$ cat config.mk
export PLATFORM = ihp-sg13g2
export DESIGN_NAME = status_pwm_decoder
export DESIGN_NICKNAME = d
export VERILOG_FILES = /design/src/rtl/status_pkg.sv /design/src/rtl/status_pwm_decoder.sv
export SDC_FILE = /design/constraint.sdc
export NUM_CORES = 1
export LEC_CHECK = 0
export ABC_CLOCK_PERIOD_IN_PS = 1100
export BUFFER_PORTS_ARGS = -buffer_cell sg13g2_buf_2
export CAP_MARGIN = 5
export CORE_MARGIN = 35
export CORE_UTILIZATION = 55
export CTS_CLUSTER_SIZE = 5
export DETAILED_ROUTE_END_ITERATION = 6
export PLACE_DENSITY_LB_ADDON = 0.08
export SLEW_MARGIN = 10
export SYNTH_ARGS = -nofsm -noshare
export SYNTH_HDL_FRONTEND = slang
export SYNTH_SLANG_ARGS = --single-unit
$ cat constraint.sdc
create_clock -name clk -period 1.1 [get_ports clk]
set_input_delay 0.22 -clock clk [delete_from_list [all_inputs] [get_ports clk]]
set_output_delay 0.22 -clock clk [all_outputs]
set_load 0.02 [all_outputs]
$ cat src/rtl/status_pkg.sv
// Shared definitions for the status LED fader / PWM decoder pair.
package status_pkg;

  // Matches the fader's 4-bit intensity so a looped-back line decodes 1:1.
  localparam int unsigned DEFAULT_WIN_BITS = 4;

  typedef enum logic {
    FLUSH = 1'b0,
    RUN   = 1'b1
  } state_t;

endpackage : status_pkg

$ cat src/rtl/status_pwm_decoder.sv
// Windowed high-cycle counter recovering the duty level of a density-modulated
// line, with stuck-low / stuck-high detection over consecutive full windows.
module status_pwm_decoder
  import status_pkg::*;
#(
  parameter int unsigned WIN_BITS      = DEFAULT_WIN_BITS,
  parameter int unsigned STUCK_WINDOWS = 4
) (
  input  logic                clk,
  input  logic                reset,
  input  logic                pwm_in,
  output logic [WIN_BITS-1:0] level,
  output logic                level_valid,
  output logic                stuck_low,
  output logic                stuck_high
);

  localparam int unsigned AW       = WIN_BITS + 1;
  localparam int unsigned SW       = $clog2(STUCK_WINDOWS + 1);
  localparam int unsigned WIN_LAST = (1 << WIN_BITS) - 1;
  localparam int unsigned WIN_LEN  = 1 << WIN_BITS;

  state_t              state, state_next;
  logic                flush_cnt, flush_next;
  logic                run;
  logic [1:0]          sync;
  logic                s;
  logic [WIN_BITS-1:0] wcnt;
  logic [AW-1:0]       acc;
  logic [AW-1:0]       total;
  logic [SW-1:0]       zcnt, ocnt;
  logic [SW-1:0]       zcnt_next, ocnt_next;
  logic                win_end;
  logic                all_low, all_high;
  logic [WIN_BITS-1:0] level_sat;

  assign s = sync[1];

  // FSM state register
  always_ff @(posedge clk) begin
    if (reset) begin
      state     <= FLUSH;
      flush_cnt <= 1'b0;
    end else begin
      state     <= state_next;
      flush_cnt <= flush_next;
    end
  end

  // FLUSH lasts two cycles so the synchronizer refills before sampling
  always_comb begin
    state_next = state;
    flush_next = flush_cnt;
    run        = 1'b0;
    case (state)
      FLUSH: begin
        flush_next = 1'b1;
        if (flush_cnt) state_next = RUN;
      end
      RUN: run = 1'b1;
    endcase
  end

  // Window accounting; total includes the current sample so none is lost
  always_comb begin
    total     = acc + AW'(s);
    win_end   = run && (wcnt == WIN_BITS'(WIN_LAST));
    all_low   = (total == '0);
    all_high  = (total == AW'(WIN_LEN));
    level_sat = all_high ? WIN_BITS'(WIN_LAST) : total[WIN_BITS-1:0];
    zcnt_next = '0;
    ocnt_next = '0;
    if (all_low) begin
      zcnt_next = (zcnt == SW'(STUCK_WINDOWS)) ? zcnt : zcnt + SW'(1);
    end
    if (all_high) begin
      ocnt_next = (ocnt == SW'(STUCK_WINDOWS)) ? ocnt : ocnt + SW'(1);
    end
  end

  // Synchronizer, accumulator and registered outputs
  always_ff @(posedge clk) begin
    if (reset) begin
      sync        <= '0;
      wcnt        <= '0;
      acc         <= '0;
      zcnt        <= '0;
      ocnt        <= '0;
      level       <= '0;
      level_valid <= 1'b0;
      stuck_low   <= 1'b0;
      stuck_high  <= 1'b0;
    end else begin
      sync        <= {sync[0], pwm_in};
      level_valid <= 1'b0;
      if (run) begin
        wcnt <= wcnt + WIN_BITS'(1);
        if (win_end) begin
          acc         <= '0;
          level       <= level_sat;
          level_valid <= 1'b1;
          zcnt        <= zcnt_next;
          ocnt        <= ocnt_next;
          stuck_low   <= (zcnt_next == SW'(STUCK_WINDOWS));
          stuck_high  <= (ocnt_next == SW'(STUCK_WINDOWS));
        end else begin
          acc <= total;
        end
      end
    end
  end

endmodule : status_pwm_decoder

* Word-level counts from Yosys, hierarchy flattened
Cells that the tools add are included.
Storage, ports and cells: bits in registers 26, input bits 3, output and inout bits 7, word-level logic and storage cells 36
Operators by class: add/subtract/negate cells 4, equal/unequal tests 6, mux-type cells 10, bitwise gates (word level) 1, reduce and logical (&&, ||, !) cells 4
Operator list (number):
- 3-bit == test (second input constant) | 4
- 3-bit 2-to-1 mux | 4
- 3-bit by 1-bit adder with 3-bit output (second input constant) | 2
- 5-bit by 1-bit adder with 5-bit output | 1
- 5-bit == test (second input constant) | 1
- 5-bit logical NOT | 1
- 5-bit 2-to-1 mux | 1
- 4-bit by 1-bit adder with 4-bit output (second input constant) | 1
- 4-bit == test (second input constant) | 1
- 1-bit 2-to-1 mux | 4
- 4-bit 2-to-1 mux | 1
- 2-bit AND reduction | 1
- 2-bit OR reduction | 1
- 1-bit logical AND | 1
- 1-bit inverter | 1

* Logic depth before layout (Yosys ltp)
Gate-level depths: netlist of run 1.
depth after elaboration 4, gate-level depth with buffers 7, gate-level depth less buffers 5

* Least setup slack after synthesis of run 1
Ideal clock, no wire load.
path kind register to register, from register state, to register level[1], setup time 0.124 ns, arrival time 0.873 ns, required time 0.976 ns, path slack 0.103 ns, cell stages (with the launch flop) 8, path buffers 3, clock period less this slack 0.997 ns, cells stage by stage dfrbpq_1 > buf_8 > nand4_1 > or2_1 > buf_4 > buf_8 > nor3_1 > nor3_1
Between the ends: longest elaborated chain between the ends 3
RTL lines:
- from (decl) | line status_pwm_decoder.sv:23 | state_t state, state_next;
- from (signal assigned) | line status_pwm_decoder.sv:45 | state <= state_next;
- 1-bit 2-to-1 mux * | line status_pwm_decoder.sv:55 | case (state)
- 1-bit logical AND | line status_pwm_decoder.sv:67 | win_end = run && (wcnt == WIN_BITS'(WIN_LAST));
- 2-bit AND reduction (no line) *
- to (signal assigned) | line status_pwm_decoder.sv:100 | level <= level_sat;
- to (decl) | line status_pwm_decoder.sv:12 | output logic [WIN_BITS-1:0] level,
Every way passes the cells marked *; elsewhere a longest branch is shown, timed or not. A chain may end at the register's enable or synchronous reset.

* Final worst setup path of run 1
from register wcnt[2], to register zcnt[1]
Between the ends: longest elaborated chain between the ends 3
RTL lines:
- from (decl) | line status_pwm_decoder.sv:28 | logic [WIN_BITS-1:0] wcnt;
- from (signal assigned) | line status_pwm_decoder.sv:97 | wcnt <= wcnt + WIN_BITS'(1);
- 4-bit == test | line status_pwm_decoder.sv:67
- 1-bit logical AND | line status_pwm_decoder.sv:67
- 2-bit AND reduction (no line)
- to (signal assigned) | line status_pwm_decoder.sv:102 | zcnt <= zcnt_next;
- to (decl) | line status_pwm_decoder.sv:31 | logic [SW-1:0] zcnt, ocnt;
Every way passes these cells.

==> results.sh, run 1 <==
export IMPL_drv_slew=0
export IMPL_yosys_warnings=1
export IMPL_grt_pass1_vias=1001
export IMPL_worstSetupPathType="flop to flop"
export IMPL_antenna_left=0
export IMPL_clk_path_buf_depth=2
export IMPL_gp_congestion=0.4780
export IMPL_finClkSkew_ps=4.312
export IMPL_worstPathMaxFanout=4
export IMPL_num_tap_cells=0
export IMPL_drc=0
export IMPL_hold_viol_final=0
export IMPL_fin_nets=192
export IMPL_cts_sinks=26
export IMPL_synthCells=140
export IMPL_yosysTopAreaCellShare=0.5421
export IMPL_startpoint="wcnt[2]$_SDFFE_PP0P_"
export IMPL_fin_crit_ps=1028
export IMPL_syn_area_um2=2350
export IMPL_die_x_um=135.4
export IMPL_ys_types=25
export IMPL_cts_buffers=5
export IMPL_crit_arrival_ps=1130
export IMPL_dr_first_iter_drc_count=67
export IMPL_grt_max_degree=9
export IMPL_area_delta_synth_final_pct=15.91
export IMPL_end_kind="flop"
export IMPL_irDropWorstVdd_uv=3377
export IMPL_clk_latency_ps=210
export IMPL_cts_tree="done"
export IMPL_grt_overflow_total=0
export IMPL_synth_common_cells="dfrbpq_1, nor2_1, nand2_1"
export IMPL_timing_rr_start="wcnt[2]$_SDFFE_PP0P_"
export IMPL_post_dp_hpwl_um=2677
export IMPL_whs_ps=146.8
export IMPL_min_from="reset"
export IMPL_setup_viol=0
export IMPL_dr_pass1_iters=3
export IMPL_grt_setup_unrepaired="false"
export IMPL_place_ws_ps=57.64
export IMPL_clockPowerShare=0.180
export IMPL_drv_fanout=0
export IMPL_worstPathRequired_ps=1200
export IMPL_worst_pin_slew_ps=236.8
export IMPL_finalWirelength_um=3559
export IMPL_synth_top_cells_by_area="dfrbpq_1, nor2_1, xnor2_1"
export IMPL_fin_ws_ps=71.90
export IMPL_yosysMostFrequentCell="dfrbpq_1"
export IMPL_fin_util=0.6898
export IMPL_drv_cap=0
export IMPL_intPower_mw=1.398
export IMPL_row_count=16
export IMPL_power_density_cell_area_nw_per_um2=601.3
export IMPL_layout_drive_gt1_share=0.1429
export IMPL_p_sw_frac=0.1461
export IMPL_max_freq_mhz=972.7
export IMPL_avgViaCountPerCell=5.354
export IMPL_fin_setup_tns_ps=0
export IMPL_gr_usage_all_layers=0.02801
export IMPL_synth_seq_cells=26
export IMPL_fin_cells=189
export IMPL_cts_htree_levels=2
export IMPL_n_antenna_cell=0
export IMPL_fin_crit_sh=0.9346
export IMPL_vias=1012
export IMPL_critPathLaunchType="flop"
export IMPL_clockRootBuffer="buf_2"
export IMPL_status="finished, final reports clean"
export IMPL_synth_area_leader_cell="dfrbpq_1"
export IMPL_grt_first_pass_wirelength_um=5875
export IMPL_power_switching_mw=0.2393
export IMPL_combPwrFrac=0.032
export IMPL_start_util=0.5951
export IMPL_ys_flop_type="dfrbpq_1"
export IMPL_p_leak_nw=86.72
export IMPL_place_port_buffers=9
export IMPL_clk_pin_slew_ps=80
export IMPL_die_area_um2=18320
export IMPL_syn_area_per_cell_um2=16.78
export IMPL_antenna_found_initial=0
export IMPL_wire_per_inst_um=18.83
export IMPL_die_h_um=135.4
export IMPL_core_um2=3948
export IMPL_dp_cells=181
export IMPL_seqPwrFrac=0.789
export IMPL_cts_hold_buf=0
export IMPL_fillers=205
export IMPL_seq_area_frac_synth=0.5421
export IMPL_slew_limit_headroom=0.9056
export IMPL_ios=10
export IMPL_hp_class="primary input to flop"
-- power groups by stage --
| stage | registers (mW) | clock network, mW | logic, mW |
|---|---|---|---|
| finish | 1.29 | 0.294 | 0.0519 |
| global route | 1.29 | 0.337 | 0.0599 |
| CTS | 1.29 | 0.299 | 0.0505 |
| detailed placement | 1.32 | 0 | 0.0501 |
| global placement | 1.32 | 0 | 0.0500 |
| floorplan | 1.32 | 0 | 0.0427 |
-- critical path, stage by stage (launching register included) --
cell and delay (ps):
dfrbpq_2 210, nand4_1 160, buf_2 130, nor2_2 90, buf_2 120, o21ai_1 60
a22oi_1 110, nor2_1 50
-- worst paths after layout --
| check | end | depth (start not counted) | slack, ps |
|---|---|---|---|
| setup / recovery | zcnt[1]$_SDFFE_PP0P_ | 7 | 70 |
| hold / removal | stuck_low$_SDFFE_PP0P_ | 2 | 150 |
| hold reg to reg | sync[1]$_SDFF_PP0_ | 1 | 280 |
| setup reg to reg | zcnt[1]$_SDFFE_PP0P_ | 7 | 70 |
-- sequential cells by signal (all words and copies together), names as in the netlist --
name	count
zcnt	3
flush_cnt	1
level_valid	1
stuck_high	1
sync	2
level	4
ocnt	3
wcnt	4
stuck_low	1
acc	5
state	1
-- layer usage --
layer / routed length, um / vias to the layer above / part of all wire / track usage
Metal1: - / 561 / - / -
Metal2: 1859 / 447 / 0.52 / 0.06680
Metal3: 1674 / 4 / 0.47 / 0.04725
Metal4: 25 / 0 / 0.0070 / 0
Metal5: 0 / - / 0 / 0
-- final cells by class --
type / instances / area (um2) / area share
Clock inverter: 2 / 10.89 / 0.003997
Sequential cell: 26 / 1286 / 0.4724
Timing Repair Buffer: 25 / 225.0 / 0.08261
Multi-Input combinational cell: 101 / 945.3 / 0.3471
Inverter: 4 / 21.77 / 0.007995
Tie cell: 26 / 188.7 / 0.06929
Clock buffer: 5 / 45.36 / 0.01666
-- stage by stage --
stage	power [mW]	area, um2
after floorplan	1.358	2531
after global placement	1.366	2624
after detailed placement	1.366	2624
after CTS	1.637	2680
after global routing	1.685	2723
final	1.638	2723
-- logic make-up after synthesis --
family                 count (synthesis)  share of synthesized area
XOR/XNOR                               9                    0.05560
buffers and inverters                 12                    0.05251
other                                  1                   0.003089
AO/OA/AOI/OAI                         24                    0.09721
flip-flops                            26                     0.5421
AND/OR/NAND/NOR                       68                     0.2494
-- cell usage in the layout, fill, tap and decap left out, types with 3 or more instances in the layout --
cell type / synthesis / final
a21oi_1: 10 / 10
a22oi_1: 6 / 6
and2_1: 3 / 3
buf_1: 3 / 12
buf_2: 2 / 16
dfrbpq_1: 26 / 19
dfrbpq_2: 0 / 7
inv_1: 4 / 6
nand2_1: 12 / 12
nand3_1: 5 / 5
nor2_1: 17 / 17
nor2b_1: 10 / 10
nor3_1: 11 / 11
o21ai_1: 8 / 8
tiehi: 1 / 26
xnor2_1: 7 / 7
-- timing repair --
action | CTS | global route
gates resized for setup | 0 | 12
setup buffers | 0 | 1
setup endpoints to repair | 0 | 9
endpoints found under the hold margin | 0 | 0
Note: power is estimated with default switching activity, not from simulation.
==> run 2: changes to the inputs <==
Settings changed: ABC_AREA from default to 1.
==> results.sh, run 2 <==
export IMPL_status="finished, final reports clean"
export IMPL_clockRootBuffer="buf_2"
export IMPL_whs_ps=152.5
export IMPL_synth_area_leader_cell="dfrbpq_1"
export IMPL_core_um2=3890
export IMPL_grt_max_degree=9
export IMPL_yosys_area_share_xor_xnor=0.03807
export IMPL_gr_usage_all_layers=0.02772
export IMPL_metal3_length_um=1578
export IMPL_dr_first_iter_drc_count=36
export IMPL_placed_area_um2=2580
export IMPL_area_delta_synth_final_pct=20.62
export IMPL_top_regs="acc: 5 flops, level: 4 flops, wcnt: 4 flops"
export IMPL_wire_per_inst_um=17.24
export IMPL_synth_seq_cells=26
export IMPL_cts_tree="done"
export IMPL_drc=0
export IMPL_synthCells=147
export IMPL_die_h_um=134.5
export IMPL_worstPathMaxFanout=5
export IMPL_seq_area_frac_synth=0.5567
export IMPL_grt_first_pass_wirelength_um=5565
export IMPL_fin_crit_ps=1056
export IMPL_grt_setup_unrepaired="true"
export IMPL_hp_class="primary input to flop"
export IMPL_layout_drive_gt1_share=0.1667
export IMPL_avgViaCountPerCell=5.172
export IMPL_wl_metal2_um=1903
export IMPL_die_area_um2=18090
export IMPL_grt_overflow_total=0
export IMPL_fin_area_um2=2760
export IMPL_seqCellArea_um2=1281
export IMPL_p_leak_nw=81.91
export IMPL_die_x_um=134.5
export IMPL_fin_crit_sh=0.9603
export IMPL_ys_flop_type="dfrbpq_1"
export IMPL_synth_comb_area_leader="simple AND/OR/NAND/NOR gates"
export IMPL_irDropWorstVdd_uv=4682
export IMPL_gp_congestion=0.4929
export IMPL_synth_top_cells_by_area="dfrbpq_1, nand2_1, a21oi_1"
export IMPL_post_dp_hpwl_um=2636
export IMPL_cts_sinks=26
export IMPL_synth_common_cells="nand2_1, dfrbpq_1, a21oi_1, inv_1, nor2_1"
export IMPL_place_port_buffers=9
export IMPL_dr_pass1_iters=4
export IMPL_max_freq_mhz=946.7
export IMPL_end_kind="flop"
export IMPL_synth_area_mux_share=0
export IMPL_yosys_area_share_simple=0.2633
export IMPL_syn_area_um2=2288
export IMPL_yosys_warnings=1
export IMPL_top_register="acc"
export IMPL_critPathLaunchType="flop"
export IMPL_clk_pin_slew_ps=70
export IMPL_final_common_cell="nand2_1"
export IMPL_finalWirelength_um=3516
export IMPL_yosysMostFrequentCell="nand2_1"
export IMPL_fillers=192
export IMPL_drv_slew=0
export IMPL_total_power_mw=1.629
export IMPL_vias=1055
export IMPL_ys_types=20
export IMPL_drv_fanout=0
export IMPL_cts_htree_levels=2
export IMPL_num_tap_cells=0
export IMPL_clk_path_buf_depth=2
export IMPL_power_density_cell_area_nw_per_um2=590.3
export IMPL_worstPathRequired_ps=1190
export IMPL_yosysTopAreaCellShare=0.5567
export IMPL_hold_viol_final=0
export IMPL_slew_limit_headroom=0.8696
export IMPL_fin_nets=207
export IMPL_grt_pass1_vias=1015
export IMPL_setup_viol=0
export IMPL_worst_pin_slew_ps=326.9
export IMPL_row_count=16
export IMPL_largest_reg_flops=5
export IMPL_crit_arrival_ps=1150
export IMPL_start_util=0.5882
export IMPL_fin_util=0.7094
export IMPL_n_antenna_cell=0
export IMPL_final_cell_mix="nand2_1, tiehi, dfrbpq_1"
export IMPL_clk_latency_ps=210
export IMPL_syn_area_per_cell_um2=15.56
export IMPL_antenna_found_initial=0
export IMPL_antenna_left=0
export IMPL_wl_metal4_um=35
export IMPL_top_layer="Metal4"
export IMPL_synth_compound_area_frac=0.09198
export IMPL_cts_buffers=5
export IMPL_drv_cap=0
export IMPL_finClkSkew_ps=9.291
export IMPL_ios=10
export IMPL_multi_input_area_um2=927.2
export IMPL_worstSetupPathType="flop to flop"
==> run 2: cell types whose count changed in the layout (fill, tap and decap cells not counted), sizes merged, moves of 4 or more <==
cell / change
a21oi: +5
nand2: +26
nor2b: -5
a22oi: -5
inv: +12
xnor2: -4
nor3: -7
==> run 2: cell type report <==
type,instances,share of cell area
clock inverter,2,0.003945
tie,26,0.06838
inverter,16,0.03353
timing repair buffer,27,0.07758
sequential,26,0.4642
multi-input combinational,102,0.3360
clock buffer,5,0.01644
==> run 2: timing repair <==
item	CTS	global route
setup buffers	2	10
endpoints found under the setup margin	4	13
hold buffers	0	0
resized for setup	1	9
pin swaps	2	10
==> run 2: cells by family after synthesis <==
| logic type | count (synthesis) |
|---|---|
| compound gates | 23 |
| xor+xnor | 6 |
| buf+inv | 18 |
| flops | 26 |
| other cells | 1 |
| simple gates | 73 |
==> run 2: layer usage <==
| layer | up-vias | GRT usage |
|---|---|---|
| Metal3 | 10 | 0.04674 |
| Metal4 | 0 | 0 |
| Metal1 | 580 | - |
| Metal2 | 465 | 0.06611 |
| Metal5 | - | 0 |
==> run 2: through the flow <==
stage	instances	worst slack (ps)	setup TNS (ps)
after detailed placement	185	-2.952	-3.402
after floorplan	172	149.1	0
after global placement	185	78.32	0
final	204	43.68	0
after global routing	204	-41.68	-168.7
after CTS	194	2.690	0
==> run 2: report_power, final <==
group	total [mW]	switching [mW]	internal, mW
Combinational	0.0576	0.0393	0.0183
Sequential	1.29	0.00557	1.28
Clock	0.282	0.185	0.0966
==> run 2: critical path, cell delays in order, from the launching register on <==
cell and delay [ps]:
dfrbpq_2 230, nand3_1 130, nor3_2 150, nor2_2 70, nor2_2 90, buf_2 110, nand3_1 90, a21oi_2 80
==> run 2: path summary, 6_finish.rpt <==
kind | cells past startpoint | slack (ps) | startpoint | end
max | 7 | 40 | acc[0]$_SDFFE_PP0P_ | zcnt[2]$_SDFFE_PP0P_
min | 2 | 150 | pwm_in | sync[0]$_SDFF_PP0_
max reg2reg | 7 | 40 | acc[0]$_SDFFE_PP0P_ | zcnt[2]$_SDFFE_PP0P_
min reg2reg | 1 | 280 | sync[0]$_SDFF_PP0_ | sync[1]$_SDFF_PP0_
==> run 3: changes to the inputs <==
Settings changed: ABC_CLOCK_PERIOD_IN_PS 1100 to 1000, SKIP_LAST_GASP from default to 1.
Clock period 1.1 ns to 1 ns, I/O delays scaled along.
==> results.sh, run 3 (synthesis results as in run 2) <==
export IMPL_fin_nets=202
export IMPL_holdPathEnd="sync[0]$_SDFF_PP0_"
export IMPL_worstSetupPathType="flop to flop"
export IMPL_r2r_setup_slack_ps=-100
export IMPL_power_switching_mw=0.2545
export IMPL_grt_overflow_total=0
export IMPL_whs_ps=146.3
export IMPL_p_sw_frac=0.1417
export IMPL_n_antenna_cell=0
export IMPL_end_kind="flop"
export IMPL_finalWirelength_um=3636
export IMPL_post_dp_hpwl_um=2835
export IMPL_violations="negative setup slack"
export IMPL_hold_viol_final=0
export IMPL_cp_cell_sequence="nand3_1 -> nor3_2 -> nor2_2 -> nor2_2 -> buf_8 -> nand3_1 -> a21oi_2"
export IMPL_max_freq_mhz=912.9
export IMPL_area_delta_synth_final_pct=19.67
export IMPL_cpPeakStageDelay_ps=230
export IMPL_final_cell_mix="nand2_1, tiehi, dfrbpq_1"
export IMPL_cts_hold_buf=0
export IMPL_status="finished, violations left"
export IMPL_dr_pass1_iters=4
export IMPL_core_um2=3890
export IMPL_slowest_stage="dfrbpq_2"
export IMPL_vias=1051
export IMPL_drv_fanout=0
export IMPL_worstPathMaxFanout=6
export IMPL_total_power_mw=1.796
export IMPL_drc=0
export IMPL_cts_sinks=26
export IMPL_fin_crit_sh=1.095
export IMPL_combPwrFrac=0.038
export IMPL_grt_max_degree=9
export IMPL_num_tap_cells=0
export IMPL_clk_pin_slew_ps=70
export IMPL_min_path_cells=2
export IMPL_setup_viol=13
export IMPL_layout_drive_gt1_share=0.1658
export IMPL_clockRootBuffer="buf_2"
export IMPL_drv_cap=0
export IMPL_gp_congestion=0.4932
export IMPL_irDropWorstVdd_uv=4870
export IMPL_hp_class="primary input to flop"
export IMPL_die_h_um=134.5
export IMPL_min_from="pwm_in"
export IMPL_place_port_buffers=9
export IMPL_final_common_cell="nand2_1"
export IMPL_critPathLaunchType="flop"
export IMPL_grt_first_pass_wirelength_um=5961
export IMPL_startpoint="sync[1]$_SDFF_PP0_"
export IMPL_timing_rr_start="sync[1]$_SDFF_PP0_"
export IMPL_gr_usage_all_layers=0.02922
export IMPL_worstPathRequired_ps=1080
export IMPL_ios=10
export IMPL_place_ws_ps=-62.20
export IMPL_antenna_found_initial=0
export IMPL_cts_htree_levels=2
export IMPL_top_regs="acc: 5 flops, level: 4 flops, wcnt: 4 flops"
export IMPL_wire_per_inst_um=18.27
export IMPL_clk_path_buf_depth=2
export IMPL_p_leak_nw=85.88
export IMPL_largest_reg_flops=5
export IMPL_avgViaCountPerCell=5.281
export IMPL_fin_ws_ps=-95.40
export IMPL_clockPowerShare=0.173
export IMPL_grt_pass1_vias=1071
export IMPL_finClkSkew_ps=5.936
export IMPL_cts_tree="done"
export IMPL_cts_buffers=5
export IMPL_reg2regPathDepth=7
export IMPL_row_count=16
export IMPL_worst_pin_slew_ps=300.3
export IMPL_intPower_mw=1.541
export IMPL_slew_limit_headroom=0.8802
export IMPL_timing_rr_end="zcnt[2]$_SDFFE_PP0P_"
export IMPL_die_area_um2=18090
export IMPL_top_register="acc"
export IMPL_crit_arrival_ps=1180
export IMPL_grt_setup_unrepaired="true"
export IMPL_die_x_um=134.5
export IMPL_seqPwrFrac=0.789
export IMPL_antenna_left=0
export IMPL_drv_slew=0
export IMPL_fin_crit_ps=1095
export IMPL_power_density_cell_area_nw_per_um2=655.9
export IMPL_dr_first_iter_drc_count=47
export IMPL_clk_latency_ps=200
export IMPL_start_util=0.5882
==> run 3: how the worst max path moves through the flow <==
stage | end | slack, ps | cells past startpoint
after floorplan | ocnt[0]$_SDFFE_PP0P_ | 50 | 7
after global placement | ocnt[0]$_SDFFE_PP0P_ | 0.2 | 7
after detailed placement | ocnt[0]$_SDFFE_PP0P_ | -60 | 6
after CTS | zcnt[2]$_SDFFE_PP0P_ | -50 | 7
after global routing | zcnt[2]$_SDFFE_PP0P_ | -180 | 7
final | zcnt[2]$_SDFFE_PP0P_ | -100 | 7
==> run 3: stage by stage <==
stage                       util  cells  setup TNS, ps  instance area [um2]
after floorplan                -    172              0                 2469
after global placement    0.6726    190              0                 2616
after detailed placement  0.6726    190         -331.8                 2616
after CTS                 0.7020    199         -192.4                 2731
after global routing      0.7038    199          -2139                 2738
final                     0.7038    199         -762.9                 2738
==> run 3: cell type report <==
cell class,count,area (um2)
multi-input combinational,102,929.0
tie,26,188.7
fill,179,1152
timing repair buffer,22,192.3
clock inverter,2,10.89
clock buffer,5,45.36
inverter,16,92.53
sequential,26,1279
==> run 3: worst max-delay path: cells and delay by family (launching register included) <==
kind                   cells  cell delay, ps
AO/OA/AOI/OAI              1              80
buffers and inverters      1             100
flip-flops                 1             230
AND/OR/NAND/NOR            5             570
==> run 3: per-layer routing <==
layer / routed length (um) / GRT usage / vias up
Metal5: 0 / 0 / -
Metal4: 135 / 0 / 0
Metal3: 1549 / 0.04753 / 30
Metal2: 1951 / 0.07190 / 454
Metal1: - / - / 567
==> run 3: repair_timing <==
| action | CTS | global route |
|---|---|---|
| gates resized for setup | 8 | 1 |
| setup buffers | 2 | 0 |
| endpoints found under the setup margin | 14 | 18 |
| pin swaps | 4 | 1 |
==> run 3: power groups by stage <==
stage | clock [mW] | sequential (mW) | combinational [mW]
3_3_place_gp | 0 | 1.44 | 0.0572
3_5_place_dp | 0 | 1.44 | 0.0583
4_1_cts | 0.322 | 1.42 | 0.0659
5_1_grt | 0.356 | 1.41 | 0.0767
6_report | 0.311 | 1.42 | 0.0679
2_1_floorplan | 0 | 1.44 | 0.0433
